--- config.mk ---
export PLATFORM = ihp-sg13g2
export DESIGN_NAME = timer_bank
export DESIGN_NICKNAME = d
export VERILOG_FILES = /design/src/rtl/timer_bank.sv
export SDC_FILE = /design/constraint.sdc
export NUM_CORES = 1
export LEC_CHECK = 0
export BUFFER_PORTS_ARGS = -buffer_cell sg13g2_buf_2
export CAP_MARGIN = 20
export CORE_MARGIN = 22
export CORE_UTILIZATION = 23
export CTS_CLUSTER_SIZE = 4
export DETAILED_ROUTE_END_ITERATION = 6
export PLACE_DENSITY = 0.46
export SLEW_MARGIN = 10
export SYNTH_ARGS = -nofsm -noshare
export SYNTH_HDL_FRONTEND = slang
export SYNTH_SLANG_ARGS = --single-unit
--- constraint.sdc ---
create_clock -name clk -period 1.6 [get_ports clk]
set_input_delay 0.08 -clock clk [delete_from_list [all_inputs] [get_ports clk]]
set_output_delay 0.08 -clock clk [all_outputs]
set_load 0.005 [all_outputs]
--- src/rtl/timer_bank.sv ---
// Multi-channel countdown timer bank with shared prescaler and 32-bit uptime counter.
// Register-bus slave: addr[5:3] selects a channel (7 = global), addr[2:0] the register.

module timer_chan #(
   parameter int TW = 16
) (
   input  logic       clk,
   input  logic       rst_n,
   input  logic       sel,
   input  logic [2:0] reg_a,
   input  logic [7:0] dati,
   input  logic       we,
   input  logic       rd,
   input  logic       tick,
   output logic [7:0] rdata,
   output logic       irq_req
);
   localparam int NB = TW / 8;

   logic [TW-1:0] reload, count, snap;
   logic [31:0]   snap_w;
   logic          en, periodic, irq_en, expired;
   logic          wr_ctrl, load, wr_stat, snap_en;

   assign wr_ctrl = we && sel && (reg_a == 3'd4);
   assign load    = wr_ctrl && dati[7];
   assign wr_stat = we && sel && (reg_a == 3'd5);
   assign snap_en = rd && sel && (reg_a == 3'd0);
   assign snap_w  = 32'(snap);
   assign irq_req = expired && irq_en;

   // Statement order carries the same-cycle priorities: expiry overrides a status
   // clear, a ctrl load replaces the tick, and a ctrl write overrides the one-shot en drop.
   always_ff @(posedge clk) begin
      if (!rst_n) begin
         reload   <= '0;
         count    <= '0;
         snap     <= '0;
         en       <= 1'b0;
         periodic <= 1'b0;
         irq_en   <= 1'b0;
         expired  <= 1'b0;
      end else begin
         for (int b = 0; b < NB; b++)
            if (we && sel && (reg_a == 3'(b))) reload[8*b +: 8] <= dati;
         if (snap_en) snap <= count;
         if (wr_stat && dati[0]) expired <= 1'b0;
         if (load) begin
            count <= reload;
         end else if (tick && en) begin
            if (count > TW'(1)) begin
               count <= count - TW'(1);
            end else if (count == TW'(1)) begin
               expired <= 1'b1;
               count   <= periodic ? reload : '0;
               if (!periodic) en <= 1'b0;
            end
         end
         if (wr_ctrl) begin
            en       <= dati[0];
            periodic <= dati[1];
            irq_en   <= dati[2];
         end
      end
   end

   // Byte 0 is the live count; the upper bytes come from the snapshot taken with it.
   always_comb begin
      rdata = 8'h00;
      case (reg_a)
         3'd0:                rdata = count[7:0];
         3'd1, 3'd2, 3'd3:    rdata = snap_w[{reg_a[1:0], 3'b000} +: 8];
         3'd4:                rdata = {expired, 4'b0000, irq_en, periodic, en};
         3'd5:                rdata = {7'b0000000, expired};
         default:             rdata = 8'h00;
      endcase
   end
endmodule

module timer_bank #(
   parameter int CLK_HZ  = 50000000,
   parameter int TICK_HZ = 1000,
   parameter int CHN     = 4,
   parameter int TW      = 16
) (
   input  logic       clk,
   input  logic       rst_n,
   input  logic [5:0] addr,
   input  logic [7:0] dati,
   input  logic       we,
   input  logic       rd,
   output logic [7:0] dato,
   output logic       tick,
   output logic       irq
);
   localparam int DIV = CLK_HZ / TICK_HZ;
   localparam int PW  = (DIV > 1) ? $clog2(DIV) : 1;

   logic [2:0]            ch_a, reg_a;
   logic [PW-1:0]         pcnt;
   logic [31:0]           uptime, up_snap;
   logic                  g_sel, gclr, tick_i;
   logic [CHN-1:0][7:0]   ch_rdata;
   logic [CHN-1:0]        ch_irq;
   logic [7:0]            rnext;

   assign ch_a  = addr[5:3];
   assign reg_a = addr[2:0];
   assign g_sel = (ch_a == 3'd7);
   assign gclr  = we && g_sel && (reg_a == 3'd5);

   // A global clear on the terminal count swallows that tick.
   assign tick_i = rst_n && !gclr && (pcnt == PW'(DIV - 1));
   assign tick   = tick_i;

   always_ff @(posedge clk) begin
      if (!rst_n) begin
         pcnt   <= '0;
         uptime <= '0;
      end else if (gclr) begin
         pcnt   <= '0;
         uptime <= '0;
      end else if (tick_i) begin
         pcnt   <= '0;
         uptime <= uptime + 32'd1;
      end else begin
         pcnt   <= pcnt + PW'(1);
      end
   end

   always_ff @(posedge clk) begin
      if (!rst_n)
         up_snap <= '0;
      else if (rd && g_sel && (reg_a == 3'd0))
         up_snap <= uptime;
   end

   genvar g;
   generate
      for (g = 0; g < CHN; g++) begin : g_ch
         timer_chan #(.TW(TW)) u_chan (
            .clk     (clk),
            .rst_n   (rst_n),
            .sel     (ch_a == 3'(g)),
            .reg_a   (reg_a),
            .dati    (dati),
            .we      (we),
            .rd      (rd),
            .tick    (tick_i),
            .rdata   (ch_rdata[g]),
            .irq_req (ch_irq[g])
         );
      end
   endgenerate

   always_comb begin
      rnext = 8'h00;
      if (g_sel) begin
         case (reg_a)
            3'd0:             rnext = uptime[7:0];
            3'd1, 3'd2, 3'd3: rnext = up_snap[{reg_a[1:0], 3'b000} +: 8];
            default:          rnext = 8'h00;
         endcase
      end else begin
         for (int c = 0; c < CHN; c++)
            if (ch_a == 3'(c)) rnext = ch_rdata[c];
      end
   end

   always_ff @(posedge clk) begin
      if (!rst_n) begin
         dato <= 8'h00;
         irq  <= 1'b0;
      end else begin
         irq <= |ch_irq;
         if (rd) dato <= rnext;
      end
   end
endmodule

==> impl_metrics.json, run 1 <==
{
  "place_ws_ns": -0.0938,
  "grt_pass1_wl_um": 96700,
  "max-vdd-ir-drop_mv": 32.0,
  "worstPathRequired_ns": 1.77,
  "metal4_length_um": 1190,
  "grt-ovfl-total": 0,
  "worst-path-stages": 10,
  "cts_sinks": 257,
  "maxSlewViolCount": 0,
  "arrival_ns": 1.79,
  "clock_latency_ns": 0.32,
  "vias": 12760,
  "final_cell_mix": "257 x tiehi, 255 x dfrbpq_1, 204 x buf_1",
  "dpl.hpwl_um": 49900,
  "ioPinCount": 28,
  "cts_max_level": 4,
  "reg2reg_from": "pcnt[12]",
  "postSynth.topFlopCell": "dfrbpq_1",
  "reg2reg_to": "g_ch[1].u_chan.count[5]",
  "syn_to_final_growth_pct": 30.1,
  "fin_cells": 2163,
  "worstPathCellList": "or2_1 > nor4_2 > buf_8 > nand4_1 > buf_2 > o21ai_1 > buf_4 > buf_8 > o21ai_1 > a221oi_1",
  "reg2regPathDepth": 10,
  "crit_family": "buffers and inverters",
  "max-clock-path-buffers": 3,
  "dp.cells": 2033,
  "final.min_clock_period_ns": 1.62,
  "finalHoldViolCount": 0,
  "hp-class": "input pin to flip-flop",
  "start_util_pct": 23.2,
  "hold_path_depth": 3,
  "wl_metal2_um": 32100,
  "wirelength_um": 64800,
  "globalplace.congestion": 0.476,
  "slew_headroom_pct": 82.9,
  "syn_area_um2": 26500,
  "numPortBuffers": 27,
  "skew_ns": 0.00742,
  "setup_viol": 2,
  "critical_path_buf_inv_count": 4,
  "nFillCells": 7569,
  "maxCapViolations": 0,
  "grt_usage_pct": 5.72,
  "wl_per_cell_um": 29.9,
  "drt_first_pass_iters": 4,
  "clk_pin_slew_ns": 0.02,
  "critPathMaxStageDelay_ns": 0.19,
  "rsz0062_at_grt": "true",
  "antenna_cells": 0,
  "power_uw": 21000,
  "powerDensity_nw_per_um2": 609,
  "start_kind": "flip-flop",
  "p_leak_uw": 5.19,
  "final_common_cell": "tiehi",
  "status": "finished with violations",
  "synthCells": 1653,
  "synth_cell_types": 37,
  "core-area_um2": 114000,
  "via_per_inst": 5.90,
  "hold-path-endpoint": "g_ch[2].u_chan.reload[10]",
  "syn_avg_cell_area_um2": 16.0,
  "nWellTaps": 0,
  "yosys_warnings": 1,
  "min_from": "dati[2]",
  "worst_slack_ns": -0.0229,
  "period_share_pct": 101,
  "rows": 89,
  "cts_root_buf": "buf_16",
  "route.metal3.wl_um": 31500,
  "detail-route-antenna-nets": 0,
  "ys_seq_area_share_pct": 47.5,
  "nets": 2166,
  "drv_fanout": 1,
  "drive_gt1_share_pct": 11.4,
  "cp-end-kind": "flip-flop",
  "regToRegSetupSlack_ns": -0.02,
  "path_max_fanout": 7,
  "criticalPathCategory": "flip-flop to flip-flop",
  "cts_buffers": 82,
  "cts_tree": "built",
  "fmax_mhz": 616,
  "die_h_um": 384,
  "critical-path-slowest-cell": "nor4_2",
  "synth_seq_cells": 257,
  "die_w_um": 384,
  "violations": "max-fanout violations, negative setup slack",
  "grt_max_degree": 17,
  "dieArea_um2": 147000,
  "first_iter_violations": 600,
  "tightest_slew_ns": 0.429,
  "antenna_found_initial": 0,
  "drc": 0,
  "grt_pass1_vias": 13332
}
==> cells in the mapped netlist (6+ instances only) <==
cell type    n  area share, %
a21o_1      25            1.2
a21oi_1    167            5.7
a221oi_1    26            1.4
a22oi_1     44            1.8
and2_1      75            2.6
and3_1      14           0.67
and4_1      11           0.60
buf_1      100            2.7
buf_2       44            1.5
buf_4       16           0.88
dfrbpq_1   257             47
inv_1       29           0.60
mux2_1      69            4.7
mux4_1      11            1.6
nand2_1    150            4.1
nand2b_1    52            1.8
nand3_1     73            2.5
nand3b_1     9           0.43
nand4_1     26            1.1
nor2_1     131            3.6
nor2b_1     24           0.82
nor3_1      45            1.5
nor4_1      27            1.1
nor4_2       6           0.49
o21ai_1    117            4.0
or2_1       37            1.3
or3_1        6           0.29
or4_1        6           0.33
xnor2_1     21            1.1
xor2_1      26            1.4
==> area by class of cell <==
class | instances | area [µm²] | share of cell area (%)
clock buffer | 97 | 4400 | 12.7
clock inverter | 2 | 12.7 | 0.0368
inverter | 30 | 176 | 0.510
multi-input combinational | 1201 | 12400 | 36.0
sequential | 257 | 12600 | 36.5
tie | 257 | 1870 | 5.40
timing repair buffer | 319 | 3040 | 8.81
==> kinds of logic after synthesis <==
| group | Yosys count | synth area share [%] |
|---|---|---|
| AO/OA/AOI/OAI | 380 | 14.2 |
| XOR/XNOR | 47 | 2.57 |
| buffers and inverters | 194 | 6.18 |
| flip-flops | 257 | 47.5 |
| multiplexers | 80 | 6.30 |
| other | 1 | 0.0274 |
| AND/OR/NAND/NOR | 694 | 23.2 |
==> timing repair <==
action	4_1_cts	5_1_grt
pin swaps	12	22
endpoints found under the hold margin	3	0
setup buffers	13	18
cloned	0	0
hold buffers	1	0
endpoints found under the setup margin	15	79
resized for setup	21	31
==> report_power, final <==
group / internal (µW) / switching (µW)
registers: 8740 / 11.4
logic: 146 / 344
clock network: 8760 / 3000
total: 17700 / 3360
==> metrics by stage <==
stage / setup TNS (ns) / util [%] / cell area [µm²] / hold WS [ns]
global route: -3.05 / 30.2 / 34500 / 0.000501
global placement: -0.209 / 25.8 / 29500 / 0.292
detailed placement: -0.368 / 25.8 / 29500 / 0.294
finish: -0.0444 / 30.2 / 34500 / 0.0363
floorplan: 0 / - / 28400 / 0.189
CTS: -0.0904 / 29.9 / 34200 / 0.000945
==> registers in the layout (all words and copies together) (netlist names), 4 cells and up <==
signal                cells
g_ch.u_chan.count        64
g_ch.u_chan.reload       64
g_ch.u_chan.snap         32
uptime                   32
up_snap                  24
pcnt                     16
dato                      8
g_ch.u_chan.en            4
g_ch.u_chan.expired       4
g_ch.u_chan.irq_en        4
g_ch.u_chan.periodic      4
==> how the worst max path moves through the flow <==
stage / startpoint / endpoint / slack, ns
final: pcnt[12] / g_ch[1].u_chan.count[5] / -0.02
after detailed placement: pcnt[12] / g_ch[1].u_chan.count[5] / -0.09
after global routing: pcnt[12] / g_ch[1].u_chan.count[5] / -0.14
after floorplan: pcnt[1] / g_ch[1].u_chan.count[15] / 0.18
after CTS: pcnt[5] / g_ch[1].u_chan.count[5] / -0.03
after global placement: pcnt[12] / g_ch[1].u_chan.count[5] / -0.06
==> per-layer routing <==
layer	part of all wire (%)	track usage, %
Metal2	50	12.9
Metal3	49	10.2
Metal4	1.8	0.0543
Metal5	0	0
==> tightest hold or removal path: stages <==
cell,delay [ns]
buf_2,0.12
nand3_1,0.06
a21oi_1,0.05
Power figures use the tool's default switching activity.
==> inputs of run 2 (changes only) <==
Settings changed: CELL_PAD_IN_SITES_DETAIL_PLACEMENT from default to 0, CELL_PAD_IN_SITES_GLOBAL_PLACEMENT from default to 1, PLACE_DENSITY 0.46 to 0.52.
==> run 2 against run 1 <==
The flow finishes with violations (max-fanout violations). Clock power about the same. Global-route usage grew 0.19 points. Clock-buffer cell count unchanged. Maximum frequency is 5.8% higher. Sequential cell count did not move. Design area shrank 0.45%. Worst setup slack improved by 0.089 ns. Die area unchanged. Wire length is 3.4% higher. Via count grew 1.1%. First-iteration DRC count shrank 24%. Power up 0.11%. Highest routed layer unchanged.
==> impl_metrics.json, run 2 (synthesis results as in run 1) <==
{
  "status": "finished with violations",
  "violations": "max-fanout violations",
  "cts_tree": "built",
  "seq_power_share_pct": 41.6,
  "power_uw": 21000,
  "final.min_clock_period_ns": 1.53,
  "hp-class": "input pin to flip-flop",
  "drt_first_pass_iters": 5,
  "final_common_cell": "tiehi",
  "max-clock-path-buffers": 3,
  "antenna_cells": 0,
  "start_util_pct": 23.2,
  "worst_slack_ns": 0.0664,
  "path_max_fanout": 6,
  "maxSlewViolCount": 0,
  "cts_sinks": 257,
  "worstPathCellList": "and4_2 > and3_2 > nand4_1 > buf_4 > o21ai_1 > buf_4 > o21ai_1 > a221oi_1",
  "fmax_mhz": 652,
  "via_per_inst": 5.95,
  "grt-ovfl-total": 0,
  "p_leak_uw": 5.19,
  "vias": 12905,
  "cts_buffers": 82,
  "skew_ns": 0.00637,
  "cts_root_buf": "buf_16",
  "reg2regPathDepth": 8,
  "grt_max_degree": 17,
  "period_share_pct": 95.9,
  "detail-route-antenna-nets": 0,
  "tightest_slew_ns": 0.412,
  "die_h_um": 384,
  "start_kind": "flip-flop",
  "drv_fanout": 1,
  "worstPathRequired_ns": 1.76,
  "p_sw_share_pct": 16.1,
  "combPwrFrac_pct": 2.4,
  "post_dp_cell_area_um2": 29500,
  "nWellTaps": 0,
  "dpl.hpwl_um": 51900,
  "critPathMaxStageDelay_ns": 0.22,
  "reg.largest.list": "g_ch.u_chan.count x64, g_ch.u_chan.reload x64",
  "clk_pin_slew_ns": 0.02,
  "regToRegSetupSlack_ns": 0.07,
  "hold_path_depth": 3,
  "ioPinCount": 28,
  "critical-path-slowest-cell": "and4_2",
  "first_iter_violations": 455,
  "dieArea_um2": 147000,
  "antenna_found_initial": 0,
  "die_w_um": 384,
  "drc": 0,
  "setup_viol": 0,
  "cts_max_level": 4,
  "finalHoldViolCount": 0,
  "whs_ns": 0.0558,
  "drive_gt1_share_pct": 11.3,
  "grt_pass1_wl_um": 99200,
  "arrival_ns": 1.69,
  "place_ws_ns": -0.123,
  "final_cell_mix": "257 x tiehi, 255 x dfrbpq_1, 208 x buf_1",
  "syn_to_final_growth_pct": 29.5,
  "final_util_pct": 30.1,
  "criticalPathCategory": "flip-flop to flip-flop",
  "grt_usage_pct": 5.91,
  "cp-end-kind": "flip-flop",
  "globalplace.congestion": 0.475,
  "max-vdd-ir-drop_mv": 7.31,
  "rows": 89,
  "wl_per_cell_um": 30.9,
  "final_area_um2": 34400,
  "core-area_um2": 114000,
  "rsz0062_at_grt": "true",
  "p_int_uw": 17700,
  "slew_headroom_pct": 83.6,
  "numPortBuffers": 27,
  "clock_latency_ns": 0.32,
  "pwr-share-clk_pct": 56.0,
  "maxCapViolations": 0,
  "wirelength_um": 67000,
  "nets": 2171,
  "power_switching_uw": 3380,
  "powerDensity_nw_per_um2": 612,
  "grt_pass1_vias": 13413
}
-- run 2: routing by layer --
metal / GRT usage [%] / wire [µm] / vias up
Metal1: - / - / 6746
Metal4: 0 / 972 / 0
Metal5: 0 / 0 / -
Metal3: 10.6 / 32900 / 157
Metal2: 13.3 / 33100 / 6002
-- run 2: worst max-delay path: cells and delay by family, from the launching register on --
kind	cells	cell delay [ns]
buffers and inverters	2	0.27
AND/OR/NAND/NOR	3	0.53
flip-flops	1	0.20
AO/OA/AOI/OAI	3	0.37
-- run 2: worst paths after layout --
path / start / end
worst max-delay path: pcnt[2] / g_ch[1].u_chan.count[3]
worst min register to register: g_ch[2].u_chan.reload[14] / g_ch[2].u_chan.reload[14]
worst max register to register: pcnt[2] / g_ch[1].u_chan.count[3]
worst min-delay path: rst_n / dato[4]
-- run 2: stage by stage --
stage,setup TNS (ns),instances
2_1_floorplan,0,1909
3_3_place_gp,-2.88,2046
3_5_place_dp,-3.14,2046
4_1_cts,0,2154
5_1_grt,-1.50,2168
6_report,0,2168
-- run 2: power by group through the flow --
stage	sequential, µW	clock, µW	combinational [µW]
after floorplan	8810	0	301
after global placement	8810	0	493
after detailed placement	8810	0	492
after CTS	8750	11900	497
after global routing	8750	12200	562
final	8750	11800	500
-- run 2: area by class of cell --
type | instances | area [µm²]
clock buffer | 97 | 4400
clock inverter | 2 | 12.7
fill | 7597 | 79800
inverter | 30 | 176
multi-input combinational | 1201 | 12400
sequential | 257 | 12600
tie | 257 | 1870
timing repair buffer | 324 | 2900
-- run 2: what timing repair did --
item | CTS | global route
pin swaps | 3 | 49
endpoints found under the setup margin | 41 | 76
setup buffers | 8 | 14
hold buffers | 2 | 0
gates resized for setup | 9 | 42
hold endpoints to repair | 5 | 0
